--- src/rtl/memory_access_unit_if.sv ---
// memory_access_unit_if: execute bundle, data-memory bus and write-back bundle.
// slave = memory stage side; master = surrounding pipeline and memory side.
interface memory_access_unit_if #(
    parameter int XLEN  = 32,
    parameter int REG_W = 5
);
    logic             valid_in;
    logic             ready_out;
    logic             mem_read;
    logic             mem_write;
    logic [2:0]       funct3;
    logic [XLEN-1:0]  alu_result;
    logic [XLEN-1:0]  store_data;
    logic [REG_W-1:0] rd_index_in;
    logic             need_write_rd_in;
    logic [XLEN-1:0]  pc_next_in;

    logic             dmem_req;
    logic             dmem_we;
    logic [XLEN-1:0]  dmem_addr;
    logic [XLEN-1:0]  dmem_wdata;
    logic [3:0]       dmem_wstrb;
    logic             dmem_ack;
    logic [XLEN-1:0]  dmem_rdata;

    logic             wb_valid;
    logic [REG_W-1:0] rd_index;
    logic [XLEN-1:0]  result;
    logic [XLEN-1:0]  pc_next;
    logic             need_write_rd;
    logic             mem_fault;

    modport slave (
        input  valid_in,
        output ready_out,
        input  mem_read,
        input  mem_write,
        input  funct3,
        input  alu_result,
        input  store_data,
        input  rd_index_in,
        input  need_write_rd_in,
        input  pc_next_in,
        output dmem_req,
        output dmem_we,
        output dmem_addr,
        output dmem_wdata,
        output dmem_wstrb,
        input  dmem_ack,
        input  dmem_rdata,
        output wb_valid,
        output rd_index,
        output result,
        output pc_next,
        output need_write_rd,
        output mem_fault
    );

    modport master (
        output valid_in,
        input  ready_out,
        output mem_read,
        output mem_write,
        output funct3,
        output alu_result,
        output store_data,
        output rd_index_in,
        output need_write_rd_in,
        output pc_next_in,
        input  dmem_req,
        input  dmem_we,
        input  dmem_addr,
        input  dmem_wdata,
        input  dmem_wstrb,
        output dmem_ack,
        output dmem_rdata,
        input  wb_valid,
        input  rd_index,
        input  result,
        input  pc_next,
        input  need_write_rd,
        input  mem_fault
    );
endinterface

--- src/rtl/memory_access_unit.sv ---
// memory_access_unit: rv32 memory stage, one req/ack data-bus transaction per load/store.
// Define MEM_TIMEOUT_EN to add a bus watchdog that gives up after TIMEOUT_CYCLES.
module memory_access_unit #(
    parameter int XLEN           = 32,
    parameter int REG_W          = 5,
    parameter int TIMEOUT_CYCLES = 255
) (
    input logic                 clk,
    input logic                 rst_n,
    memory_access_unit_if.slave io_bus
);

    localparam logic [1:0] S_IDLE = 2'd0;
    localparam logic [1:0] S_BUS  = 2'd1;
    localparam logic [1:0] S_RESP = 2'd2;

    logic [1:0]       r_state;
    logic [XLEN-1:0]  r_addr;
    logic [2:0]       r_f3;
    logic             r_we;
    logic [3:0]       r_wstrb;
    logic [XLEN-1:0]  r_wdata;
    logic             r_need_pend;
    logic             r_wb_valid;
    logic [XLEN-1:0]  r_result;
    logic [REG_W-1:0] r_rd;
    logic [XLEN-1:0]  r_pc;
    logic             r_need;
    logic             r_fault;

    logic             w_accept;
    logic             w_is_mem;
    logic             w_f3_bad;
    logic             w_misal;
    logic             w_fault;
    logic             w_timeout;
    logic [XLEN-1:0]  w_st_data;
    logic [3:0]       w_st_strb;
    logic [7:0]       w_byte;
    logic [15:0]      w_half;
    logic [XLEN-1:0]  w_ld_data;

    assign w_accept = io_bus.valid_in & (r_state == S_IDLE);
    assign w_is_mem = io_bus.mem_read | io_bus.mem_write;

    // Read and write together is reported like an illegal funct3.
    always_comb begin
        w_f3_bad = 1'b0;
        if (io_bus.mem_read & io_bus.mem_write) begin
            w_f3_bad = 1'b1;
        end else if (io_bus.mem_read) begin
            w_f3_bad = (io_bus.funct3 == 3'b011) |
                       (io_bus.funct3[2:1] == 2'b11);
        end else if (io_bus.mem_write) begin
            w_f3_bad = io_bus.funct3[2] | (&io_bus.funct3[1:0]);
        end
    end

    always_comb begin
        w_misal = 1'b0;
        unique case (io_bus.funct3[1:0])
            2'b01:   w_misal = io_bus.alu_result[0];
            2'b10:   w_misal = |io_bus.alu_result[1:0];
            default: w_misal = 1'b0;
        endcase
    end

    assign w_fault = w_is_mem & (w_f3_bad | w_misal);

    always_comb begin
        w_st_data = io_bus.store_data;
        w_st_strb = 4'b1111;
        unique case (1'b1)
            io_bus.funct3[1:0] == 2'b00: begin
                w_st_data = {(XLEN/8){io_bus.store_data[7:0]}};
                w_st_strb = 4'b0001 << io_bus.alu_result[1:0];
            end
            io_bus.funct3[1:0] == 2'b01: begin
                w_st_data = {(XLEN/16){io_bus.store_data[15:0]}};
                w_st_strb = io_bus.alu_result[1] ? 4'b1100 : 4'b0011;
            end
            default: begin
                w_st_data = io_bus.store_data;
                w_st_strb = 4'b1111;
            end
        endcase
    end

    assign w_byte = io_bus.dmem_rdata[{r_addr[1:0], 3'b000} +: 8];
    assign w_half = io_bus.dmem_rdata[{r_addr[1], 4'b0000} +: 16];

    always_comb begin
        w_ld_data = io_bus.dmem_rdata;
        unique case (r_f3)
            3'b000:  w_ld_data = {{(XLEN-8){w_byte[7]}}, w_byte};
            3'b100:  w_ld_data = {{(XLEN-8){1'b0}}, w_byte};
            3'b001:  w_ld_data = {{(XLEN-16){w_half[15]}}, w_half};
            3'b101:  w_ld_data = {{(XLEN-16){1'b0}}, w_half};
            default: w_ld_data = io_bus.dmem_rdata;
        endcase
    end

`ifdef MEM_TIMEOUT_EN
    localparam logic [7:0] LP_TO_LAST = 8'(TIMEOUT_CYCLES - 1);

    logic [7:0] r_to_cnt;

    // Counter sits at zero outside BUS, so each transaction starts fresh.
    always_ff @(posedge clk) begin
        if (!rst_n) begin
            r_to_cnt <= '0;
        end else if (r_state != S_BUS) begin
            r_to_cnt <= '0;
        end else begin
            r_to_cnt <= r_to_cnt + 8'd1;
        end
    end

    assign w_timeout = (r_to_cnt == LP_TO_LAST);
`else
    assign w_timeout = 1'b0;
`endif

    always_ff @(posedge clk) begin
        if (!rst_n) begin
            r_state     <= S_IDLE;
            r_addr      <= '0;
            r_f3        <= '0;
            r_we        <= 1'b0;
            r_wstrb     <= '0;
            r_wdata     <= '0;
            r_need_pend <= 1'b0;
            r_wb_valid  <= 1'b0;
            r_result    <= '0;
            r_rd        <= '0;
            r_pc        <= '0;
            r_need      <= 1'b0;
            r_fault     <= 1'b0;
        end else begin
            r_wb_valid <= 1'b0;
            unique case (r_state)
                S_IDLE: begin
                    if (w_accept) begin
                        r_rd <= io_bus.rd_index_in;
                        r_pc <= io_bus.pc_next_in;
                        if (!w_is_mem || w_fault) begin
                            r_result   <= io_bus.alu_result;
                            r_need     <= io_bus.need_write_rd_in & ~w_fault;
                            r_fault    <= w_fault;
                            r_wb_valid <= 1'b1;
                        end else begin
                            r_addr      <= io_bus.alu_result;
                            r_f3        <= io_bus.funct3;
                            r_need_pend <= io_bus.need_write_rd_in;
                            r_we        <= io_bus.mem_write;
                            r_wstrb     <= io_bus.mem_write ? w_st_strb : 4'b0000;
                            r_wdata     <= io_bus.mem_write ? w_st_data : '0;
                            r_state     <= S_BUS;
                        end
                    end
                end
                S_BUS: begin
                    // An ack in the same cycle as the watchdog limit wins.
                    if (io_bus.dmem_ack || w_timeout) begin
                        r_result   <= (r_we || !io_bus.dmem_ack) ? r_addr : w_ld_data;
                        r_need     <= r_need_pend & io_bus.dmem_ack;
                        r_fault    <= ~io_bus.dmem_ack;
                        r_wb_valid <= 1'b1;
                        r_we       <= 1'b0;
                        r_wstrb    <= 4'b0000;
                        r_state    <= S_RESP;
                    end
                end
                S_RESP: begin
                    r_state <= S_IDLE;
                end
                default: begin
                    r_state <= S_IDLE;
                end
            endcase
        end
    end

    assign io_bus.ready_out     = (r_state == S_IDLE);
    assign io_bus.dmem_req      = (r_state == S_BUS);
    assign io_bus.dmem_we       = r_we;
    assign io_bus.dmem_addr     = {r_addr[XLEN-1:2], 2'b00};
    assign io_bus.dmem_wdata    = r_wdata;
    assign io_bus.dmem_wstrb    = r_wstrb;
    assign io_bus.wb_valid      = r_wb_valid;
    assign io_bus.rd_index      = r_rd;
    assign io_bus.result        = r_result;
    assign io_bus.pc_next       = r_pc;
    assign io_bus.need_write_rd = r_need;
    assign io_bus.mem_fault     = r_fault;

endmodule

--- src/flat_wrapper.sv ---
// flat-port wrapper written by rule: the top's interface ports become plain ports
module memory_access_unit_flat 
#(
    parameter int XLEN           = 32,
    parameter int REG_W          = 5,
    parameter int TIMEOUT_CYCLES = 255
)
  (clk, rst_n, io_bus_valid_in, io_bus_ready_out, io_bus_mem_read, io_bus_mem_write, io_bus_funct3, io_bus_alu_result, io_bus_store_data, io_bus_rd_index_in, io_bus_need_write_rd_in, io_bus_pc_next_in, io_bus_dmem_req, io_bus_dmem_we, io_bus_dmem_addr, io_bus_dmem_wdata, io_bus_dmem_wstrb, io_bus_dmem_ack, io_bus_dmem_rdata, io_bus_wb_valid, io_bus_rd_index, io_bus_result, io_bus_pc_next, io_bus_need_write_rd, io_bus_mem_fault);
  memory_access_unit_if #(.XLEN(XLEN), .REG_W(REG_W)) io_bus_i ();
  input logic clk;
  input logic rst_n;
  input wire logic [$bits(io_bus_i.valid_in)-1:0] io_bus_valid_in;
  output wire logic [$bits(io_bus_i.ready_out)-1:0] io_bus_ready_out;
  input wire logic [$bits(io_bus_i.mem_read)-1:0] io_bus_mem_read;
  input wire logic [$bits(io_bus_i.mem_write)-1:0] io_bus_mem_write;
  input wire logic [$bits(io_bus_i.funct3)-1:0] io_bus_funct3;
  input wire logic [$bits(io_bus_i.alu_result)-1:0] io_bus_alu_result;
  input wire logic [$bits(io_bus_i.store_data)-1:0] io_bus_store_data;
  input wire logic [$bits(io_bus_i.rd_index_in)-1:0] io_bus_rd_index_in;
  input wire logic [$bits(io_bus_i.need_write_rd_in)-1:0] io_bus_need_write_rd_in;
  input wire logic [$bits(io_bus_i.pc_next_in)-1:0] io_bus_pc_next_in;
  output wire logic [$bits(io_bus_i.dmem_req)-1:0] io_bus_dmem_req;
  output wire logic [$bits(io_bus_i.dmem_we)-1:0] io_bus_dmem_we;
  output wire logic [$bits(io_bus_i.dmem_addr)-1:0] io_bus_dmem_addr;
  output wire logic [$bits(io_bus_i.dmem_wdata)-1:0] io_bus_dmem_wdata;
  output wire logic [$bits(io_bus_i.dmem_wstrb)-1:0] io_bus_dmem_wstrb;
  input wire logic [$bits(io_bus_i.dmem_ack)-1:0] io_bus_dmem_ack;
  input wire logic [$bits(io_bus_i.dmem_rdata)-1:0] io_bus_dmem_rdata;
  output wire logic [$bits(io_bus_i.wb_valid)-1:0] io_bus_wb_valid;
  output wire logic [$bits(io_bus_i.rd_index)-1:0] io_bus_rd_index;
  output wire logic [$bits(io_bus_i.result)-1:0] io_bus_result;
  output wire logic [$bits(io_bus_i.pc_next)-1:0] io_bus_pc_next;
  output wire logic [$bits(io_bus_i.need_write_rd)-1:0] io_bus_need_write_rd;
  output wire logic [$bits(io_bus_i.mem_fault)-1:0] io_bus_mem_fault;
  assign io_bus_i.valid_in = io_bus_valid_in;
  assign io_bus_ready_out = io_bus_i.ready_out;
  assign io_bus_i.mem_read = io_bus_mem_read;
  assign io_bus_i.mem_write = io_bus_mem_write;
  assign io_bus_i.funct3 = io_bus_funct3;
  assign io_bus_i.alu_result = io_bus_alu_result;
  assign io_bus_i.store_data = io_bus_store_data;
  assign io_bus_i.rd_index_in = io_bus_rd_index_in;
  assign io_bus_i.need_write_rd_in = io_bus_need_write_rd_in;
  assign io_bus_i.pc_next_in = io_bus_pc_next_in;
  assign io_bus_dmem_req = io_bus_i.dmem_req;
  assign io_bus_dmem_we = io_bus_i.dmem_we;
  assign io_bus_dmem_addr = io_bus_i.dmem_addr;
  assign io_bus_dmem_wdata = io_bus_i.dmem_wdata;
  assign io_bus_dmem_wstrb = io_bus_i.dmem_wstrb;
  assign io_bus_i.dmem_ack = io_bus_dmem_ack;
  assign io_bus_i.dmem_rdata = io_bus_dmem_rdata;
  assign io_bus_wb_valid = io_bus_i.wb_valid;
  assign io_bus_rd_index = io_bus_i.rd_index;
  assign io_bus_result = io_bus_i.result;
  assign io_bus_pc_next = io_bus_i.pc_next;
  assign io_bus_need_write_rd = io_bus_i.need_write_rd;
  assign io_bus_mem_fault = io_bus_i.mem_fault;
  memory_access_unit #(.XLEN(XLEN), .REG_W(REG_W), .TIMEOUT_CYCLES(TIMEOUT_CYCLES)) u_core (.clk(clk), .rst_n(rst_n), .io_bus(io_bus_i));
endmodule
--- config.mk ---
export PLATFORM = ihp-sg13g2
export DESIGN_NAME = memory_access_unit_flat
export DESIGN_NICKNAME = d
export VERILOG_FILES = /design/src/rtl/memory_access_unit_if.sv /design/src/rtl/memory_access_unit.sv /design/src/flat_wrapper.sv
export SDC_FILE = /design/constraint.sdc
export NUM_CORES = 1
export LEC_CHECK = 0
export BUFFER_PORTS_ARGS = -buffer_cell sg13g2_buf_2
export CAP_MARGIN = 10
export CORE_MARGIN = 22
export CORE_UTILIZATION = 53
export CTS_CLUSTER_DIAMETER = 120
export CTS_CLUSTER_SIZE = 5
export DETAILED_ROUTE_END_ITERATION = 10
export PLACE_DENSITY = 0.88
export SLEW_MARGIN = 20
export SYNTH_ARGS = -nofsm -noshare
export SYNTH_HDL_FRONTEND = slang
export SYNTH_SLANG_ARGS = --single-unit
--- constraint.sdc ---
create_clock -name clk -period 1.5 [get_ports clk]
set_input_delay 0.15 -clock clk [delete_from_list [all_inputs] [get_ports clk]]
set_output_delay 0.15 -clock clk [all_outputs]
set_load 0.02 [all_outputs]
==> results of run 1 <==
timing repair:
action | in CTS | in global routing
endpoints found under the setup margin | 0 | 27
hold buffers | 78 | 0
gates resized for setup | 0 | 9
hold endpoints to repair | 84 | 0
synth_stat cells, drive strengths merged:
master,n
inv,12
nor4,4
dfrbpq,147
mux2,22
buf,120
and2,4
tiehi,1
nand2b,10
a221oi,9
and3,2
nand2,182
a21oi,193
nand3b,15
a21o,13
o21ai,76
nor2b,19
nand3,19
or2,4
nor2,41
nor3,4
tielo,1
a22oi,51
flip-flops by register name, indices dropped and copies added, names as in the netlist, 2 cells and up:
register	flops
u_core.io_bus.pc_next	32
u_core.io_bus.rd_index	5
u_core.r_f3	3
u_core.r_state	2
u_core.io_bus.dmem_wstrb	4
u_core.io_bus.dmem_wdata	32
u_core.r_addr	32
u_core.io_bus.result	32
through the flow:
| stage | util [%] | instance area, um^2 | hold WS [ps] | setup WS (ps) | std cells |
|---|---|---|---|---|---|
| 4_1_cts | 77.7 | 20900 | 7.45 | 55.5 | 1529 |
| 3_3_place_gp | 67.1 | 18100 | 282 | 157 | 1388 |
| 6_report | 77.8 | 20900 | 30.7 | 58.5 | 1529 |
| 5_1_grt | 77.8 | 20900 | 20.6 | 0.997 | 1529 |
| 2_1_floorplan | - | 15700 | 244 | 304 | 1096 |
| 3_5_place_dp | 67.1 | 18100 | 288 | 62.7 | 1389 |
worst min path at each step:
stage	start	end	slack [ps]	cells past startpoint
floorplan	io_bus_dmem_ack	u_core.r_state[1]	240	2
global placement	u_core.io_bus.pc_next[30]	u_core.io_bus.pc_next[30]	280	2
detailed placement	u_core.io_bus.pc_next[30]	u_core.io_bus.pc_next[30]	290	2
CTS	io_bus_store_data[7]	u_core.io_bus.dmem_wdata[7]	7	3
global route	io_bus_funct3[1]	u_core.r_f3[1]	20	3
finish	io_bus_alu_result[1]	u_core.r_addr[1]	30	3
cells in the final DEF (no fill, tap or decap), drive strengths merged:
cell type	n
nor4	4
mux2	22
a21oi	193
a221oi	9
nor2	41
o21ai	76
dlygate4sd3	78
tielo	2
nand2b	10
buf	462
a22oi	51
and3	2
inv	25
nand2	182
dfrbpq	147
nor3	4
a21o	13
nand3b	15
nand3	19
or2	4
and2	4
tiehi	147
nor2b	19
per-layer routing:
metal	track usage (%)	share of wire, %	vias to the layer above
Metal2	35.7	51	4387
Metal3	20.0	41	485
Metal1	-	-	4376
Metal5	0	0.13	-
Metal4	1.69	7.7	8
cell families (layout without fill, tap and decap cells):
logic type | count (synthesis) | in the layout | synth area share (%)
compound gates | 342 | 342 | 22.5
simple gates | 304 | 304 | 16.8
flops | 147 | 147 | 49.4
buf+inv | 132 | 565 | 8.48
mux | 22 | 22 | 2.74
other cells | 2 | 149 | 0.0995
report_power, final:
| part | internal, mW | total, mW | switching [mW] |
|---|---|---|---|
| Clock | 3.19 | 4.64 | 1.45 |
| Combinational | 0.538 | 1.27 | 0.729 |
| Sequential | 5.55 | 5.63 | 0.0799 |
| Total | 9.27 | 11.5 | 2.26 |
critical path, stage by stage:
cell           delay, ps
dlygate4sd3_1        370
buf_2                120
o21ai_1              100
a21oi_1              120
or2_2                180
nor3_2               220
buf_1                220
a22oi_1              120
nor2_1                80
area by class of cell:
cell class / instances / area share, %
clock buffer: 49 / 7.19
sequential: 147 / 34.4
inverter: 12 / 0.321
multi-input combinational: 668 / 29.4
tie: 149 / 5.17
clock inverter: 13 / 0.338
timing repair buffer: 491 / 23.2
==> impl_metrics.tcl, run 1 <==
set metrics [dict create \
    status "complete, but fails checks" \
    violations "fanout limit" \
    die_y_um 210 \
    seq_area_um2 7200 \
    slew_violations 0 \
    num_antenna_cells 0 \
    cts_buffer_depth 3 \
    clk_latency_ps 370 \
    synth_warnings 1 \
    vias 9256 \
    crit_type "input port to flip-flop" \
    grt_overflow 0 \
    vdd_drop_max_v 0.0208 \
    grt_use_total_pct 13.8 \
    fp.dieW_um 210 \
    p_total_mw 11.5 \
    route.metal3.wl_um 19300 \
    drc 0 \
    cts.sink_count 147 \
    num_rows 43 \
    ff2ff_path_depth 8 \
    avgSynthCellArea_um2 15.4 \
    fin_nets 1661 \
    hpwlAfterDp_um 33500 \
    firstDrtPassIters 5 \
    taps 0 \
    worstMarginPinSlew_ps 266 \
    r2r-start "u_core.r_addr[1]" \
    clkTransAtPathRegs_ps 30 \
    cts_tree "done" \
    fillCellCount 1061 \
    ant_nets 0 \
    area_delta_synth_final_pct 43.4 \
    endpoint "u_core.io_bus.dmem_wdata[8]" \
    synth_area_leader_cell "dfrbpq_1" \
    htree_levels 5 \
    max_slew_margin_pct 89.4 \
    drt_wl_total_um 47000 \
    synth-seq-cells 147 \
    start_util_pct 54.2 \
    cp.required_ps 1740 \
    crit_path_start_kind "input port" \
    root_buffer "buf_8" \
    leakagePower_nw 555 \
    fin_crit_ps 1440 \
    ioPinCount 286 \
    drive_gt1_share_pct 23.4 \
    drv_fanout 1 \
    cts_made_buffers 49 \
    fin_skew_ps 3.06 \
    r2r_slack_ps 100 \
    yosys-top-cells-area "dfrbpq_1 49%, a21oi_1 12%, nand2_1 9.1%" \
    antenna_found_initial 0 \
    cap_violations 0 \
    multiInputGateArea_um2 6140 \
    port_buffers 283 \
    startpoint "io_bus_mem_write" \
    first_global_vias 9077 \
    crit_fanout 8 \
    hold_viol_final 0 \
    worstReg2RegEnd "u_core.io_bus.result[5]" \
    yosysSeqAreaShare_pct 49.4 \
    core-area_um2 26900 \
    synth_cell_type_count 30 \
    holdCritPathClass "input port to flip-flop" \
    gp_congestion 0.612 \
    wire_per_inst_um 30.7 \
    cp.arrival_ps 1680 \
    synthCells 949 \
    critPathCaptureType "flip-flop" \
    avgViaCountPerCell 6.05 \
    wl_metal4_um 3610 \
    grt_max_degree 17 \
    wl_metal2_um 24000 \
    p_per_area_nw_per_um2 551 \
    min_period_over_period_pct 96.1 \
    rsz0062_at_grt "no" \
    grt_pass1_wl_um 69000 \
    postCtsSetupBuffers 0 \
    fin_tns_setup_ps 0 \
    drt_iter0_markers 707 \
    finalSetupViolations 0 \
    synth_area_um2 14600 \
    die_area_um2 44100 \
    synth_top_area_share_pct 49.4 \
    max_freq_mhz 694 \
]
Power figures use the tool's default switching activity.
==> run 2, diff against run 1 <==
==> constraint.sdc (replaced) <==
create_clock -name clk -period 1.6 [get_ports clk]
set_input_delay 0.16 -clock clk [delete_from_list [all_inputs] [get_ports clk]]
set_output_delay 0.16 -clock clk [all_outputs]
set_load 0.02 [all_outputs]
==> impl_metrics.tcl, run 2 (synthesized netlist as in run 1, its figures left out) <==
set metrics [dict create \
    status "complete, but fails checks" \
    violations "fanout limit" \
    critPathCaptureType "flip-flop" \
    metal4_usage_pct 0.981 \
    cts.sink_count 147 \
    crit_path_start_kind "input port" \
    grt_use_total_pct 13.6 \
    slowest_delay_ps 380 \
    ant_nets 0 \
    p_per_area_nw_per_um2 520 \
    htree_levels 5 \
    dpl.cell_count 1377 \
    hpwlAfterDp_um 33200 \
    cap_violations 0 \
    fin_nets 1642 \
    cts_buffer_depth 3 \
    p_total_mw 10.8 \
    metal3_usage_pct 19.4 \
    final_common_cell "buf_2" \
    wire_per_inst_um 30.7 \
    clk_latency_ps 370 \
    fin_tns_setup_ps 0 \
    gr-max-usage-layer "Metal2" \
    cts_made_buffers 49 \
    multiInputGateArea_um2 6140 \
    ioPinCount 286 \
    vdd_drop_max_v 0.0168 \
    num_antenna_cells 0 \
    min_period_over_period_pct 92.0 \
    die_y_um 210 \
    firstDrtPassIters 5 \
    slowest_stage "dlygate4sd3_1" \
    first_global_vias 8893 \
    holdCritPathClass "input port to flip-flop" \
    pre_cts_slack_ps 118 \
    fin_crit_ps 1470 \
    grt_overflow 0 \
    avgViaCountPerCell 6.14 \
    fillCellCount 1059 \
    cp.arrival_ps 1720 \
    slew_violations 0 \
    grt_max_degree 17 \
    grt_use_metal2_pct 36.1 \
    taps 0 \
    mostFrequentLayoutCells "290 x buf_2, 193 x a21oi_1, 181 x nand2_1, 147 x dfrbpq_1, 147 x tiehi" \
    area_delta_synth_final_pct 42.3 \
    gp_congestion 0.610 \
    port_buffers 283 \
    cts_tree "done" \
    crit_type "input port to flip-flop" \
    postCtsSetupBuffers 0 \
    max_slew_margin_pct 87.0 \
    num_rows 43 \
    worstMarginPinSlew_ps 327 \
    drt_wl_total_um 46300 \
    hold_viol_final 0 \
    die_area_um2 44100 \
    vias 9266 \
    root_buffer "buf_8" \
    crit_family "buffers and inverters" \
    fin_skew_ps 6.94 \
    max_freq_mhz 679 \
    final_cells 1510 \
    timing.final.ws_setup_ps 128 \
    finalSetupViolations 0 \
    antenna_found_initial 0 \
    start_util_pct 54.2 \
    drt_iter0_markers 772 \
    cp.required_ps 1850 \
    seq_area_um2 7200 \
    worstPathCellList "dlygate4sd3_1 > buf_2 > o21ai_1 > o21ai_1 > or2_2 > nand2b_1 > buf_2 > buf_1 > a22oi_1 > nor2_1" \
    leakagePower_nw 566 \
    rsz0062_at_grt "no" \
    clkTransAtPathRegs_ps 30 \
    core-area_um2 26900 \
    critPathBufInv 4 \
    fp.dieW_um 210 \
    drive_gt1_share_pct 23.4 \
    drc 0 \
    utilization_pct 77.2 \
    drv_fanout 1 \
    grt_pass1_wl_um 67500 \
    crit_fanout 8 \
]
## run 2: changes by cell type in the layout (fill, tap and decap cells not counted)
cell	before	now
buf_1	111	102
buf_2	299	290
buf_4	0	4
buf_8	36	38
dlygate4sd3_1	78	71
inv_1	24	25
inv_2	1	0
## run 2: worst register-to-register path, stage by stage, from the launching register on
cell and delay [ps]:
dfrbpq_1 170, nor2_1 110, nand2_2 150, inv_1 140, a21o_1 270, buf_8 140
buf_1 120, o21ai_1 80, a21oi_1 130
## run 2: report_power, final
| part | switching (mW) | internal (mW) | total [mW] |
|---|---|---|---|
| Sequential | 0.0770 | 5.20 | 5.28 |
| Clock | 1.36 | 2.99 | 4.35 |
| Combinational | 0.676 | 0.496 | 1.17 |
## run 2: stage by stage
stage	instance area (um^2)	hold WS [ps]
global placement	18000	284
CTS	20800	1.25
detailed placement	18000	286
finish	20800	10.1
global route	20800	6.49
floorplan	15700	254
## run 2: per-layer routing
metal	routed length [um]	vias up
Metal2	23500	4317
Metal4	4090	10
Metal3	18700	596
Metal5	33	-
Metal1	-	4343
## run 2: cell type report
cell class              count  share of cell area [%]
tie cells                 149                    5.21
inverters                  12                   0.314
repair buffers            472                    22.7
multi-input cells         668                    29.6
clock inverters            13                   0.341
clock buffers              49                    7.24
flip-flops and latches    147                    34.7
## run 2: worst paths after layout
| kind | slack (ps) | to | from | depth (start not counted) |
|---|---|---|---|---|
| setup reg to reg | 140 | u_core.io_bus.result[16] | u_core.r_state[1] | 8 |
| hold reg to reg | 290 | u_core.io_bus.dmem_wdata[5] | u_core.io_bus.dmem_wdata[5] | 2 |
| setup / recovery | 130 | u_core.io_bus.dmem_wdata[15] | io_bus_funct3[2] | 10 |
| hold / removal | 10 | u_core.r_addr[0] | io_bus_alu_result[0] | 3 |
## run 2: what timing repair did
| action | CTS | global route |
|---|---|---|
| endpoints found under the hold margin | 73 | 0 |
| gates resized for setup | 0 | 1 |
| hold buffers | 71 | 0 |
| endpoints found under the setup margin | 0 | 18 |
